**src/rtl/keypad_scanner_pkg.sv**
```systemverilog
// Shared constants, state encoding and small helpers for the keypad scanner.
package keypad_scanner_pkg;

    // Key codes for the non-digit keys
    localparam logic [3:0] KEY_A     = 4'd10;
    localparam logic [3:0] KEY_B     = 4'd11;
    localparam logic [3:0] KEY_C     = 4'd12;
    localparam logic [3:0] KEY_D     = 4'd13;
    localparam logic [3:0] KEY_CLEAR = 4'd14;
    localparam logic [3:0] KEY_ENTER = 4'd15;

    // Column drive after reset: column 0 pulled low
    localparam logic [3:0] COL_RESET = 4'b1110;

    typedef enum logic [1:0] {
        SCAN     = 2'd0,
        DEBOUNCE = 2'd1,
        RELEASE  = 2'd2
    } state_e;

    // Index of the driven (low) column in a one-hot active-low drive word
    function automatic logic [1:0] col_index(input logic [3:0] cols);
        logic [1:0] idx;
        idx = 2'd0;
        for (int i = 3; i >= 0; i--) begin
            if (!cols[i]) idx = 2'(i);
        end
        return idx;
    endfunction

    // Lowest-index low row wins when several rows are pulled low
    function automatic logic [1:0] lowest_low_row(input logic [3:0] rows);
        logic [1:0] idx;
        idx = 2'd0;
        for (int i = 3; i >= 0; i--) begin
            if (!rows[i]) idx = 2'(i);
        end
        return idx;
    endfunction

endpackage

```
**src/rtl/keypad_scanner_decode.sv**
```systemverilog
// Combinational key map: (column, row) of the matrix to the 4-bit key code.
module keypad_scanner_decode
    import keypad_scanner_pkg::*;
(
    input  logic [1:0] col_i,
    input  logic [1:0] row_i,
    output logic [3:0] code_o
);

    // Rows: 1 2 3 A / 4 5 6 B / 7 8 9 C / * 0 # D
    always_comb begin
        code_o = 4'd0;
        unique case ({row_i, col_i})
            4'b00_00: code_o = 4'd1;
            4'b00_01: code_o = 4'd2;
            4'b00_10: code_o = 4'd3;
            4'b00_11: code_o = KEY_A;
            4'b01_00: code_o = 4'd4;
            4'b01_01: code_o = 4'd5;
            4'b01_10: code_o = 4'd6;
            4'b01_11: code_o = KEY_B;
            4'b10_00: code_o = 4'd7;
            4'b10_01: code_o = 4'd8;
            4'b10_10: code_o = 4'd9;
            4'b10_11: code_o = KEY_C;
            4'b11_00: code_o = KEY_CLEAR;
            4'b11_01: code_o = 4'd0;
            4'b11_10: code_o = KEY_ENTER;
            4'b11_11: code_o = KEY_D;
            default:  code_o = 4'd0;
        endcase
    end

endmodule

```
**src/rtl/keypad_scanner.sv**
```systemverilog
// 4x4 matrix keypad scanner: column scan, row debounce, key decode and
// decimal accumulation into the operand N. '#' issues a one-cycle Start.
module keypad_scanner
    import keypad_scanner_pkg::*;
#(
    parameter int unsigned SCAN_DIV       = 50000,
    parameter int unsigned DEBOUNCE_SLOTS = 4
) (
    input  logic       Clk,
    input  logic       Rst,
    input  logic [3:0] Filas,
    output logic [3:0] Columnas,
    output logic [7:0] N,
    output logic       Start,
    output logic       Tecla_valida,
    output logic [3:0] Codigo
);

    localparam int unsigned SlotW = (SCAN_DIV > 1) ? $clog2(SCAN_DIV) : 1;
    localparam int unsigned DebW  = $clog2(DEBOUNCE_SLOTS + 1);
    localparam logic [SlotW-1:0] SlotLast  = SlotW'(SCAN_DIV - 1);
    localparam logic [DebW-1:0]  DebTarget = DebW'(DEBOUNCE_SLOTS);

    logic [3:0]       filas_meta_q, filas_sync_q;
    logic [SlotW-1:0] slot_q;
    logic             slot_end;
    state_e           state_q, state_d;
    logic [3:0]       cols_q, cols_d;
    logic [DebW-1:0]  deb_q, deb_d, deb_inc;
    logic [1:0]       row_lat_q, row_lat_d;
    logic             any_low;
    logic [1:0]       row_now;
    logic             accept;
    logic [3:0]       key_code;
    logic             tecla_q, start_q;
    logic [3:0]       codigo_q;
    logic [7:0]       n_q, n_d;
    logic [11:0]      n_times_ten;

    // Two-flop synchronizer on the asynchronous row inputs
    always_ff @(posedge Clk or posedge Rst) begin
        if (Rst) begin
            filas_meta_q <= 4'hF;
            filas_sync_q <= 4'hF;
        end else begin
            filas_meta_q <= Filas;
            filas_sync_q <= filas_meta_q;
        end
    end

    // Slot timer: rows are only looked at on the last cycle of each slot
    always_ff @(posedge Clk or posedge Rst) begin
        if (Rst) begin
            slot_q <= '0;
        end else if (slot_end) begin
            slot_q <= '0;
        end else begin
            slot_q <= slot_q + SlotW'(1);
        end
    end

    assign slot_end = (slot_q == SlotLast);
    assign any_low  = ~&filas_sync_q;
    assign row_now  = lowest_low_row(filas_sync_q);
    assign deb_inc  = deb_q + DebW'(1);

    keypad_scanner_decode u_decode (
        .col_i  (col_index(cols_q)),
        .row_i  (row_now),
        .code_o (key_code)
    );

    // Scan FSM state, column drive, debounce count and latched row
    always_ff @(posedge Clk or posedge Rst) begin
        if (Rst) begin
            state_q   <= SCAN;
            cols_q    <= COL_RESET;
            deb_q     <= '0;
            row_lat_q <= 2'd0;
        end else begin
            state_q   <= state_d;
            cols_q    <= cols_d;
            deb_q     <= deb_d;
            row_lat_q <= row_lat_d;
        end
    end

    // Next-state: rotate while idle, count stable slots on press and release
    always_comb begin
        state_d   = state_q;
        cols_d    = cols_q;
        deb_d     = deb_q;
        row_lat_d = row_lat_q;
        accept    = 1'b0;
        if (slot_end) begin
            unique case (state_q)
                SCAN: begin
                    if (any_low) begin
                        row_lat_d = row_now;
                        if (DEBOUNCE_SLOTS <= 1) begin
                            accept  = 1'b1;
                            state_d = RELEASE;
                            deb_d   = '0;
                        end else begin
                            state_d = DEBOUNCE;
                            deb_d   = DebW'(1);
                        end
                    end else begin
                        cols_d = {cols_q[2:0], cols_q[3]};
                    end
                end
                DEBOUNCE: begin
                    if (any_low && (row_now == row_lat_q)) begin
                        if (deb_inc >= DebTarget) begin
                            accept  = 1'b1;
                            state_d = RELEASE;
                            deb_d   = '0;
                        end else begin
                            deb_d = deb_inc;
                        end
                    end else begin
                        state_d = SCAN;
                        cols_d  = {cols_q[2:0], cols_q[3]};
                        deb_d   = '0;
                    end
                end
                RELEASE: begin
                    if (any_low) begin
                        deb_d = '0;
                    end else if (deb_inc >= DebTarget) begin
                        state_d = SCAN;
                        cols_d  = {cols_q[2:0], cols_q[3]};
                        deb_d   = '0;
                    end else begin
                        deb_d = deb_inc;
                    end
                end
                default: begin
                    state_d = SCAN;
                    deb_d   = '0;
                end
            endcase
        end
    end

    // Acceptance pulses and the held key code
    always_ff @(posedge Clk or posedge Rst) begin
        if (Rst) begin
            tecla_q  <= 1'b0;
            start_q  <= 1'b0;
            codigo_q <= 4'd0;
        end else begin
            tecla_q <= accept;
            start_q <= accept && (key_code == KEY_ENTER);
            if (accept) codigo_q <= key_code;
        end
    end

    // Operand register
    always_ff @(posedge Clk or posedge Rst) begin
        if (Rst) begin
            n_q <= 8'd0;
        end else begin
            n_q <= n_d;
        end
    end

    // Key action lands the cycle after the pulse; overflowing digits are dropped
    always_comb begin
        n_d         = n_q;
        n_times_ten = ({4'd0, n_q} * 12'd10) + {8'd0, codigo_q};
        if (tecla_q) begin
            if (codigo_q <= 4'd9) begin
                if (n_times_ten <= 12'd255) n_d = n_times_ten[7:0];
            end else if (codigo_q == KEY_CLEAR) begin
                n_d = 8'd0;
            end
        end
    end

    assign Columnas     = cols_q;
    assign N            = n_q;
    assign Start        = start_q;
    assign Tecla_valida = tecla_q;
    assign Codigo       = codigo_q;

endmodule

```
**config.mk**
```make
export PLATFORM = ihp-sg13g2
export DESIGN_NAME = keypad_scanner
export DESIGN_NICKNAME = d
export VERILOG_FILES = /design/src/rtl/keypad_scanner_pkg.sv /design/src/rtl/keypad_scanner_decode.sv /design/src/rtl/keypad_scanner.sv
export SDC_FILE = /design/constraint.sdc
export NUM_CORES = 1
export LEC_CHECK = 0
export ABC_AREA = 1
export BUFFER_PORTS_ARGS = -buffer_cell sg13g2_buf_2
export CORE_UTILIZATION = 50
export CTS_CLUSTER_DIAMETER = 100
export CTS_CLUSTER_SIZE = 4
export DETAILED_ROUTE_END_ITERATION = 10
export PLACE_DENSITY = 0.7
export SKIP_CTS_REPAIR_TIMING = 1
export SLEW_MARGIN = 20
export SYNTH_ARGS = -nofsm -noshare
export SYNTH_HDL_FRONTEND = slang
export SYNTH_SLANG_ARGS = --single-unit
```
**constraint.sdc**
```tcl
create_clock -name Clk -period 2.71 [get_ports Clk]
set_clock_uncertainty 0.2 [all_clocks]
set_input_delay 0.542 -clock Clk [delete_from_list [all_inputs] [get_ports Clk]]
set_output_delay 0.542 -clock Clk [all_outputs]
set_load 0.005 [all_outputs]
```
Word level (Yosys, flattened, before mapping):

Memories as Yosys holds them, arrays and structs flattened.
Cells that the tools add are included.

* bits of input ports: 6
* bits in registers: 49
* memories kept: 1
* output and inout port bits: 18
* logic and storage cells: 77
* bits in read-only memories: 64

* muxes and demuxes: 32
* $lt $le $gt $ge: 3
* $add $sub $neg: 3
* equal/unequal tests: 13
* bitwise operators: 1
* $mul: 1
* reduce and logical (&&, ||, !) cells: 12

Memories
* (name not given): words 16, bits a word 4, rd ports 1, clocked after Yosys merged registers in 0, write ports 0, RTL line keypad_scanner_decode.sv:13 `unique case ({row_i, col_i})`

Operators by type and width (number)
* 2-to-1 mux 2 bit: 13
* 2-to-1 mux 8 bit: 3
* adder 16 x 1 -> 16 bit (second input constant): 1
* == test 16 bit (second input constant): 1
* 2-to-1 mux 16 bit: 1
* 2-to-1 mux 4 bit: 4
* adder 12 x 4 -> 12 bit: 1
* less-or-equal comparator 12 x 8 -> 1 bit (second input constant): 1
* 2-to-1 mux 3 bit: 4
* case mux 4 bit (3 select lines): 1
* multiplier 8 x 3 -> 11 bit (second input constant): 1
* != test 2 bit (second input constant): 5
* case mux 3 bit (3 select lines): 1
* == test 4 bit (second input constant): 2
* case mux 2 bit (3 select lines): 1
* AND reduction 3 bit: 2
* AND reduction 6 bit: 1
* AND reduction 5 bit: 1
* less-or-equal comparator 4 bit (second input constant): 1
* 2-to-1 mux 1 bit: 4
* AND reduction 4 bit: 1
* adder 3 x 1 -> 3 bit (second input constant): 1
* greater-or-equal comparator 3 bit (second input constant): 1
* != test 3 bit (second input constant): 1
* 11 further kinds: 12

Logic depth before layout (Yosys ltp):

Gate-level depths: netlist (run 1).

* word-level depth: 10
* depth in mapped cells: 16
* mapped depth without buffers: 16

Hierarchy:

A second synthesis (run 1) with hierarchy kept.

* cells, all modules: 310
* area total of the unflattened synthesis: 4572.3 µm²

Modules (own cells, without submodules)
* keypad_scanner: area an instance 4376.3 µm², cells each 286, seq. area each 2351.5 µm², times used 1
* keypad_scanner_decode: area an instance 196.0 µm², cells each 24, seq. area each 0.0 µm², times used 1

Worst setup path before layout (run 1):

Ideal clock, no wire load.

* kind: register -> register
* start point: reg slot_q[0]
* end point: reg slot_q[15]
* cell stages (with the launch flop): 16
* arrival: 1316 ps
* path slack: 1073 ps
* clock period less this slack: 1637 ps
* buffers on the path: 0
* required time: 2389 ps
* setup time: 121 ps
* path through: dfrbpq_1 > nand2_2 > nor2b_2 > nand2_2 > nor2b_2 > inv_2 > nor3_2 > nand3_1 > nor2b_2 > nand2_2 > nor2_2 > nand2_2 > nor2_2 > nand2_2 > xor2_1 > nor2_1

* cells in the longest elaborated chain, start to end: 2
* elaborated cells between the ends (all ways): 3
* those cells by class: add/sub: 1; eq/ne: 1; mux: 1

RTL lines
* start, declared: RTL line keypad_scanner.sv:25 `logic [SlotW-1:0] slot_q;`
* start signal, assigned: RTL line keypad_scanner.sv:58 `slot_q <= slot_q + SlotW'(1);`
* adder 16 x 1 -> 16 bit / == test 16 bit (equally long branches): RTL line keypad_scanner.sv:58, keypad_scanner.sv:62
* 2-to-1 mux 16 bit (*): RTL line keypad_scanner.sv:55 `end else if (slot_end) begin`

Mark *: on every way between the ends. The rest lies on a longest branch, timed or not.
A chain may end at the register's enable or synchronous reset.

Final worst setup path (run 1):

* start point: reg codigo_q[1], in the netlist Codigo[1]
* end point: reg n_q[4], in the netlist N[4]

* cells in the longest elaborated chain, start to end: 4
* elaborated cells between the ends (all ways): 9
* those cells by class: add/sub: 1; order compare: 2; eq/ne: 2; mux: 2; reduce/logical: 2

RTL lines
* start, declared: RTL line keypad_scanner.sv:36 `logic [3:0] codigo_q;`
* start signal, assigned: RTL line keypad_scanner.sv:155 `if (accept) codigo_q <= key_code;`
* adder 12 x 4 -> 12 bit: RTL line keypad_scanner.sv:171 `n_times_ten = ({4'd0, n_q} * 12'd10) + {8'd0, codigo_q};`
* less-or-equal comparator 12 x 8 -> 1 bit: RTL line keypad_scanner.sv:174 `if (n_times_ten <= 12'd255) n_d = n_times_ten[7:0];`
* != test 2 x 1 -> 1 bit (no line)
* AND reduction 3 bit (no line)
* end signal, assigned: RTL line keypad_scanner.sv:164 `n_q <= n_d;`
* end, declared: RTL line keypad_scanner.sv:37 `logic [7:0] n_q, n_d;`

Several ways; a longest one is shown, not always the timed one. The select of a mux whose other input is x is not followed.

==> impl_results.md, run 1 <==
- CTS tree: built
- FMAX: 556 MHz
- Root Buffer: buf_4
- Post-layout nets: 380
- Fin worst setup slack: 0.912 ns
- Die Span X: 133 um
- Total GRT Usage: 5.77%
- Antenna cells: 0
- Post-placement cell count: 362
- Synth top area share: 48.6%
- Hold Worst Slack: -0.00376 ns
- Antenna-violating nets left: 0
- Hold_sp: filas_meta_q[1]
- DR iter-0 viols: 81
- CP Cell Sequence: nand2_1 > o21ai_1 > a21oi_1 > nand2b_1 > nor2_1 > nand3_1 > nor2b_1 > nor2_1 > nor2_2 > nand4_1 > nand2_1
- Routed wl Metal3: 3010 um
- Final hold viol count: 2
- Clock-pin slew on the worst setup and hold paths: 0.04 ns
- Reg2Reg Setup Slack: 0.91 ns
- Outcome: complete, but fails checks
- Crit. End Element: register
- Most frequent cell after synthesis: nand2_1
- Worst slew margin: 87.4%
- Clock sink count: 48
- Critical Path AT: 1.70 ns
- Synth Cell Area: 0.00484 sq mm
- HPWL after detailed placement: 5550 um
- Largest net degree at the start of global routing: 9
- Proportion of layout cells with a drive suffix above 1: 12.6%
- CTS Buf Count: 9
- CP Max Fanout: 8
- Slew @ Worst Pin: 0.317 ns
- Vias per cell: 5.71
- Leading post-synthesis cells by cell area: dfrbpq_1 (49%), nand2_1 (11%), xnor2_1 (6.0%)
- Fin cells: 372
- Pwr per Cell Area: 236 mW/mm^2
- Core ar.: 0.00925 sq mm
- DIE AREA: 0.0178 sq mm
- Fin crit period: 1.80 ns
- Site Rows: 25
- Final instance area: 0.00524 sq mm
- Max cap viols: 0
- Pre-Repair DR Iteration Count: 4
- Initial Utilization: 52.3%
- Pleak: 0.268 uW
- Crit share post-route: 66.4%
- Area Overhead vs Synth: 8.40%
- Most common library cells after synthesis: nand2_1 (73), dfrbpq_1 (48), inv_1 (44)
- Mapped Nets: 338
- Routed vias: 2123
- Synth Warn #: 1
- Port-buffer cells: 23
- Routed wl Metal4: 96 um
- Worst path max stage delay: 0.25 ns
- Metal2 wire length: 3900 um
- Synth area leader: dfrbpq_1
- First-pass GRT wire length: 12000 um
- Initial antenna violation count: 0
- GRT overflow: 0
- H-Tree Depth: 3
- Critical path launch point: Codigo[1]
- Routed WL per cell: 18.8 um
- Avg Cell Area, Syn: 14.6 sq um
- Residual DRC: 0
- Yosys reg bits: 48
- Synth Instances: 332
- Die Ht: 133 um
- Reg2Reg Launch Point: Codigo[1]
- Final WL: 7000 um
- Max-fanout violation count: 0
- Final setup viols: 0
- Post-synth cell types: 27
- Hold WC Path Type: register to register
- Final GP Congestion: 0.465
- Max clock buf depth: 2
- Maximum VDD drop: 1.54 mV
- Tapcells: 0
- Skew-Pair Late Insertion Delay: 0.23 ns
- Placed cell area: 0.00510 sq mm
- Failing checks: negative hold slack
- Critical path class: register to register
- Slowest CP cell: dfrbpq_1
- RSZ-0062 raised after global routing: false
- Io pins: 24
- Worst setup SP type: register
- Crit path required time: 2.61 ns
- Final Slew Violations: 0
- Ys flop type: dfrbpq_1
- Final setup TNS: 0 ns
- Register area share after synthesis: 48.6%
- Worst slack at placement: 0.914 ns
- Number of global-route vias before repair: 2140
metal layers:
metal	share of wire (%)	vias to the layer above	GRT usage, %
Metal5	0	-	0
Metal4	1.4	0	0
Metal3	43	28	8.66
Metal2	56	907	15.2
Metal1	-	1188	-
worst paths after layout:
| path | to | cells after the start |
|---|---|---|
| worst min register to register | filas_sync_q[1] | 0 |
| max in group asynchronous | deb_q[0] | 4 |
| worst min-delay path | filas_sync_q[1] | 0 |
| worst max-delay path | N[4] | 11 |
| worst max register to register | N[4] | 11 |
| min in group asynchronous | N[0] | 2 |
cells by family (layout without fill, tap and decap cells):
group / count (synthesis) / count (layout) / synth area share, %
AO/OA/AOI/OAI: 37 / 37 / 7.35
flip-flops: 48 / 48 / 48.6
buffers and inverters: 47 / 87 / 5.40
AND/OR/NAND/NOR: 170 / 170 / 29.6
XOR/XNOR: 30 / 30 / 9.00
state kept, by name (all words and copies together), names as in the netlist:
signal        count
filas_sync_q      4
Tecla_valida      1
deb_q             2
slot_q           16
row_lat_q         2
state_q           2
Columnas          4
Codigo            4
N                 8
Start             1
filas_meta_q      4
layout by cell type (no fill, tap or decap), drive strengths merged:
master,n
nand3,15
a21oi,8
nor2,31
xnor2,20
dlygate4sd3,1
and2,1
nor4,2
a21o,1
inv,45
nor3,12
a22oi,3
nand4,12
dfrbpq,48
nand2,79
xor2,10
o21ai,23
nand2b,6
buf,41
a221oi,2
nand3b,1
or2,1
nor2b,9
and3,1
where the power goes:
| part | internal, uW | switching, uW |
|---|---|---|
| logic | 7.01 | 15.5 |
| clock network | 122 | 138 |
| registers | 951 | 1.50 |
worst max-delay path: cells and delay by family, from the launching register on:
family / cells / cell delay, ns
flip-flops: 1 / 0.25
AND/OR/NAND/NOR: 9 / 0.91
AO/OA/AOI/OAI: 2 / 0.31
through the flow:
stage / power (uW) / utilization (%) / hold WS (ns)
2_1_floorplan: 978 / - / -0.0164
3_3_place_gp: 986 / 55.1 / -0.0160
3_5_place_dp: 986 / 55.1 / -0.0158
4_1_cts: 1250 / 56.5 / -0.00359
5_1_grt: 1270 / 56.7 / 0.000543
6_report: 1230 / 56.7 / -0.00376
cell type report:
class / instances / area, sq um
Fill cell: 534 / 4010
Sequential cell: 48 / 2350
Multi-Input combinational cell: 237 / 2220
Timing Repair Buffer: 33 / 290
Inverter: 45 / 247
Clock buffer: 9 / 131
No activity file was read; power rests on OpenSTA's default activity.
==> run 2: changes to the inputs <==
--- a/config.mk
+++ b/config.mk
@@ -11,7 +11,7 @@
 export CTS_CLUSTER_DIAMETER = 100
 export CTS_CLUSTER_SIZE = 4
 export DETAILED_ROUTE_END_ITERATION = 10
-export PLACE_DENSITY = 0.7
+export PLACE_DENSITY = 0.73
 export SKIP_CTS_REPAIR_TIMING = 1
 export SLEW_MARGIN = 20
 export SYNTH_ARGS = -nofsm -noshare
==> constraint.sdc (replaced) <==
create_clock -name Clk -period 1.45 [get_ports Clk]
set_clock_uncertainty 0.2 [all_clocks]
set_input_delay 0.29 -clock Clk [delete_from_list [all_inputs] [get_ports Clk]]
set_output_delay 0.29 -clock Clk [all_outputs]
set_load 0.005 [all_outputs]
==> run 2 against run 1 <==
The flow finishes with violations (negative hold slack, negative setup slack). Die area unchanged. Critical path depth is 1 higher. Sequential share of layout area decreased by 6.9 points. Register-to-register slack lost 1.2 ns. First-iteration DRC count increased by 88%. Utilization grew 11 points. Non-clock buffer count grew 97. Clock power grew 120%. Cell count up 28%. Wire length up 21%. Global-route usage is 0.83 points higher. Setup slack got worse by 1.2 ns. Critical endpoint unchanged. Largest power group unchanged.
==> impl_results.md, run 2 (synthesis results as in run 1) <==
- Outcome: complete, but fails checks
- Failing checks: negative hold slack, negative setup slack
- Antenna cells: 0 (unchanged)
- Max reg flops: 16 (unchanged)
- Pre-Repair DR Iteration Count: 4 (unchanged)
- CP endpoint: N[4]
- Site Rows: 25 (unchanged)
- Routed wl Metal4: 203 um (+110%)
- Port-buffer cells: 23 (unchanged)
- Die Span X: 133 um (unchanged)
- Initial Utilization: 52.3% (unchanged)
- Worst path max stage delay: 0.23 ns (-0.02 ns)
- DIE AREA: 0.0178 sq mm (unchanged)
- Root Buffer: buf_4
- Logic gate share of total power: 2.4% (+0.6 points)
- Reg2Reg Setup Slack: -0.26 ns (-1.17 ns)
- R2r worst-path depth: 12 (+1)
- Clock-pin slew on the worst setup and hold paths: 0.05 ns (about the same)
- Area Overhead vs Synth: 29.4%
- Metal2 wire length: 5080 um (+30%)
- Maximum VDD drop: 6.53 mV (+320%)
- Final hold viol count: 1 (-1)
- Critical Path AT: 1.62 ns (-0.08 ns)
- GRT overflow: 0 (unchanged)
- HPWL after detailed placement: 6350 um (+15%)
- Clock Power Share: 23.6% (+2.6 points)
- Tapcells: 0 (unchanged)
- Reg2Reg Launch Point: N[4]
- Largest Register: slot_q
- R2r endpoint: N[4]
- Initial antenna violation count: 0 (unchanged)
- Slew @ Worst Pin: 0.217 ns (-0.101 ns)
- CP Cell Sequence: buf_1 > xnor2_1 > xnor2_1 > nand3_1 > nand2_1 > buf_1 > nand3_1 > nor2b_1 > nor2_2 > nor2_2 > nand4_1 > nand2_1
- Skew-Pair Late Insertion Delay: 0.23 ns (about the same)
- Worst setup SP type: register
- Final Slew Violations: 0 (unchanged)
- Max cap viols: 0 (unchanged)
- Crit share post-route: 118% (+51 points)
- Internal: 2080 uW (+93%)
- Antenna-violating nets left: 0 (unchanged)
- Routed wl Metal3: 3210 um (+6.6%)
- Hold WC Path Type: register to register
- Routed vias: 2511 (+18%)
- CP Max Fanout: 8 (unchanged)
- Max-fanout violation count: 0 (unchanged)
- Fin crit period: 1.71 ns (-0.0910 ns)
- Crit path required time: 1.36 ns (-1.25 ns)
- Number of global-route vias before repair: 2547 (+19%)
- Most common cell after layout, fill and taps aside: buf_1
- Residual DRC: 0 (unchanged)
- First-pass GRT wire length: 13600 um (+14%)
- Worst slack at placement: -0.241 ns (-1.15 ns)
- Multi-input logic area: 0.00236 sq mm (+6.0%)
- Critical path's top delay family: simple AND/OR/NAND/NOR gates
- Critical path depth: 12 (+1)
- Sw Pwr: 324 uW (+110%)
- Pleak: 0.219 uW (-18%)
- Final WL: 8490 um (+21%)
- Crit. End Element: register
- Final GP Congestion: 0.465 (about the same)
- Total GRT Usage: 6.60% (+0.83 points)
- H-Tree Depth: 3 (unchanged)
- Io pins: 24 (unchanged)
- CTS Buf Count: 9 (unchanged)
- Register area: 0.00238 sq mm (+1.1%)
- Die Ht: 133 um (unchanged)
- DR iter-0 viols: 152 (+88%)
- FMAX: 586 MHz (+5.3%)
- Vias per cell: 5.28 (-7.6%)
- Slowest CP cell: dfrbpq_2
- Final setup viols: 18 (+18)
- Fillcell total: 483 (-9.6%)
- Largest net degree at the start of global routing: 9 (unchanged)
- Critical path launch point: N[4]
- Worst slew margin: 91.4% (+4.0 points)
- Pwr per Cell Area: 385 mW/mm^2 (+63%)
- CTS tree: built
- Most frequent cells in the layout: buf_1 (96), nand2_1 (62), inv_1 (36), dfrbpq_1 (34), buf_2 (33)
- Critical path class: register to register
- Clock sink count: 48 (unchanged)
- Utilization after layout: 67.7% (+11 points)
- RSZ-0062 raised after global routing: true
- Hold Worst Slack: -0.000765 ns (+0.00299 ns)
- Max clock buf depth: 2 (unchanged)
- Proportion of layout cells with a drive suffix above 1: 23.7% (+11 points)
- Switching share of power: 13.4% (+0.92 points)
- Post-layout nets: 477 (+26%)
- Fin worst setup slack: -0.257 ns (-1.17 ns)
- Crit path buffers/inverters: 2 (+2)
- Flop pwr share: 74.0% (-3.1 points)
- Core ar.: 0.00925 sq mm (unchanged)
- Routed WL per cell: 17.8 um (-5.2%)
## run 2: changes by cell type in the layout (fill, tap and decap cells not counted), sizes merged
cell	change
buf	+101
dlygate4sd3	+3
## run 2: how the worst min path moves through the flow
stage | endpoint | slack [ns] | cells past startpoint | from
6_report | filas_sync_q[0] | -0.0008 | 0 | filas_meta_q[0]
5_1_grt | filas_sync_q[0] | 0.006 | 0 | filas_meta_q[0]
4_1_cts | filas_meta_q[3] | -0.05 | 2 | Filas[3]
3_5_place_dp | filas_sync_q[0] | -0.01 | 0 | filas_meta_q[0]
3_3_place_gp | filas_sync_q[1] | -0.02 | 0 | filas_meta_q[1]
2_1_floorplan | filas_sync_q[0] | -0.02 | 0 | filas_meta_q[0]
## run 2: cell type report
cell class                 count  share of cell area, %
sequential                    48                   38.0
inverter                      45                   4.29
timing repair buffer         130                   17.2
clock buffer                  16                   2.90
multi-input combinational    237                   37.6
## run 2: metal layers
layer / GRT usage (%) / part of all wire, % / vias up
Metal5: 0 / 0 / -
Metal4: 0 / 2.4 / 0
Metal3: 9.86 / 38 / 35
Metal2: 17.5 / 60 / 1078
Metal1: - / - / 1398
## run 2: power groups by stage
stage	Combinational, uW	Sequential (uW)	Clock, uW
final	57.3	1780	569
after global routing	63.4	1780	644
after CTS	48.1	1780	583
after detailed placement	47.9	1800	0
after global placement	46.7	1800	0
after floorplan	25.4	1800	0
## run 2: through the flow
stage	power, uW	instances	instance area (sq um)	hold slack (ns)	TNS, ns
final	2410	476	6260	-0.000765	-2.92
after global routing	2490	476	6260	0.00608	-6.16
after CTS	2410	455	5910	-0.0474	-2.84
after detailed placement	1850	439	5730	-0.0117	-2.44
after global placement	1850	439	5730	-0.0151	-1.56
after floorplan	1830	332	4880	-0.0164	-0.702
==> run 3: changes to the inputs <==
--- a/config.mk
+++ b/config.mk
@@ -7,11 +7,13 @@
 export LEC_CHECK = 0
 export ABC_AREA = 1
 export BUFFER_PORTS_ARGS = -buffer_cell sg13g2_buf_2
+export CORE_ASPECT_RATIO = 1.4
 export CORE_UTILIZATION = 50
 export CTS_CLUSTER_DIAMETER = 100
 export CTS_CLUSTER_SIZE = 4
 export DETAILED_ROUTE_END_ITERATION = 10
 export PLACE_DENSITY = 0.73
+export SETUP_SLACK_MARGIN = 0.4
 export SKIP_CTS_REPAIR_TIMING = 1
 export SLEW_MARGIN = 20
 export SYNTH_ARGS = -nofsm -noshare
==> constraint.sdc (replaced) <==
create_clock -name Clk -period 1.45 [get_ports Clk]
set_clock_uncertainty 0.2 [all_clocks]
set_input_delay 0.29 -clock Clk [delete_from_list [all_inputs] [get_ports Clk]]
set_output_delay 0.29 -clock Clk [all_outputs]
set_load 0.01 [all_outputs]
==> run 3 against run 2 <==
The run still ends with negative hold slack, negative setup slack unresolved. Critical path depth grew 2. Non-clock buffer count grew 29. Via count grew 6.2%. Largest cell class is now multi-input gates.
==> impl_results.md, run 3 (synthesis results as in run 1) <==
- Failing checks: negative hold slack, negative setup slack
- Max reg flops: 16 (unchanged)
- Proportion of layout cells with a drive suffix above 1: 29.7% (+6.0 points)
- Critical Path AT: 1.62 ns (about the same)
- Fin crit period: 1.71 ns (+0.00671 ns)
- Hold WC Path Type: register to register
- Area Overhead vs Synth: 41.9%
- CP Max Fanout: 8 (unchanged)
- Antenna-violating nets left: 0 (unchanged)
- Vias per cell: 5.28 (about the same)
- Largest net degree at the start of global routing: 9 (unchanged)
- Crit share post-route: 118% (+0.46 points)
- HPWL after detailed placement: 6630 um (+4.3%)
- Max clock buf depth: 2 (unchanged)
- Worst path max stage delay: 0.23 ns (about the same)
- Slew @ Worst Pin: 0.203 ns (-0.0136 ns)
- Final GP Congestion: 0.473 (+1.8%)
- Critical path class: register to register
- Routed WL per cell: 18.2 um (+2.0%)
- Final Slew Violations: 0 (unchanged)
- Outcome: complete, but fails checks
- Initial Utilization: 51.7% (-0.61 points)
- Die Ht: 151 um (+14%)
- Pre-Repair DR Iteration Count: 4 (unchanged)
- Number of global-route vias before repair: 2460 (-3.4%)
- First-pass GRT wire length: 14000 um (+3.0%)
- Hold_sp: filas_meta_q[1]
- Port-buffer cells: 23 (unchanged)
- Metal2 wire length: 5710 um (+12%)
- GRT overflow: 0 (unchanged)
- Final setup viols: 20 (+2)
- Slowest CP cell: dfrbpq_2
- CTS Buf Count: 9 (unchanged)
- Post-layout nets: 506 (+6.1%)
- Clock sink count: 48 (unchanged)
- Die Span X: 118 um (-11%)
- Largest Register: slot_q
- Routed wl Metal3: 2950 um (-8.0%)
- Clock-pin slew on the worst setup and hold paths: 0.04 ns (about the same)
- Pwr per Cell Area: 351 mW/mm^2 (-8.7%)
- Final WL: 9190 um (+8.2%)
- Routed wl Metal4: 537 um (+160%)
- Core ar.: 0.00936 sq mm (+1.2%)
- Final hold viol count: 2 (+1)
- Site Rows: 30 (+20%)
- CTS tree: built
- Worst slew margin: 91.9% (+0.54 points)
- Most frequent cells in the layout: buf_1 (111), nand2_1 (59), inv_1 (33), buf_2 (29), dfrbpq_2 (25)
- Io pins: 24 (unchanged)
- RSZ-0062 raised after global routing: true
- Maximum VDD drop: 3.71 mV (-43%)
- Hold Worst Slack: -0.00255 ns (-0.00178 ns)
- Fin worst setup slack: -0.264 ns (-0.00671 ns)
- Final instance area: 0.00686 sq mm (+9.6%)
- Crit path required time: 1.36 ns (about the same)
- Root Buffer: buf_4
- Initial antenna violation count: 0 (unchanged)
- DR iter-0 viols: 148 (-2.6%)
- Critical path launch point: N[1]
- Total GRT Usage: 6.80% (+0.20 points)
- Max-fanout violation count: 0 (unchanged)
- Pleak: 0.202 uW (-7.5%)
- Tapcells: 0 (unchanged)
- FMAX: 583 MHz (-0.39%)
- H-Tree Depth: 3 (unchanged)
- CP Cell Sequence: xnor2_1 > nor2_1 > nand2_2 > nand3_1 > nand3_1 > nand2_1 > buf_2 > nand3_1 > nor2b_2 > nor2_1 > nor2_2 > buf_8 > nand4_1 > nand2_1
- Placed cell area: 0.00576 sq mm (+0.67%)
- Skew-Pair Late Insertion Delay: 0.23 ns (about the same)
- Crit. End Element: register
- Worst setup SP type: register
- Most common cell after layout, fill and taps aside: buf_1
- Residual DRC: 0 (unchanged)
- Antenna cells: 0 (unchanged)
- Max cap viols: 0 (unchanged)
- Reg2Reg Launch Point: N[1]
- Crit path top cell by count: nand3_1
- Routed vias: 2666 (+6.2%)
- DIE AREA: 0.0179 sq mm (+0.55%)
## run 3: critical path: cells and delay by family (launching register included)
kind / cells / cell delay (ns)
buffers and inverters: 2 / 0.18
and+or+nand+nor: 11 / 0.85
xor gates and xnor gates: 1 / 0.13
DFF: 1 / 0.23
## run 3: final timing paths
check | end | slack, ns | cells past startpoint
worst min register to register | filas_sync_q[1] | -0.003 | 0
worst max-delay path | N[2] | -0.26 | 14
max in group asynchronous | N[0] | 0.56 | 4
worst min-delay path | filas_sync_q[1] | -0.003 | 0
min in group asynchronous | deb_q[0] | 0.08 | 2
worst max register to register | N[2] | -0.26 | 14
## run 3: area by class of cell
type                    instances  area [sq um]
flip-flops and latches         48          2400
clock buffers                  16           181
repair buffers                159          1580
fillers                       439          2500
multi-input cells             237          2410
inverters                      45           288
## run 3: per-stage QoR
stage	TNS (ns)	utilization [%]	setup slack (ns)	power, uW	cells
floorplan	-0.970	-	-0.178	1830	332
global placement	-1.99	61.6	-0.235	1850	441
detailed placement	-2.33	61.6	-0.285	1850	441
CTS	-2.63	63.5	-0.309	2410	457
global route	-6.56	73.3	-0.414	2480	505
finish	-3.09	73.3	-0.264	2410	505
## run 3: report_power, final
group          internal [uW]  switching, uW  total [uW]
clock                    282            289         571
combinational           22.8           33.7        56.6
sequential              1780           2.83        1780
total                   2090            325        2410
## run 3: metal layers
layer / GRT usage (%) / up-vias / part of all wire (%)
Metal1: - / 1449 / -
Metal2: 19.8 / 1130 / 62
Metal3: 8.43 / 87 / 32
Metal4: 0.363 / 0 / 5.8
Metal5: 0 / - / 0
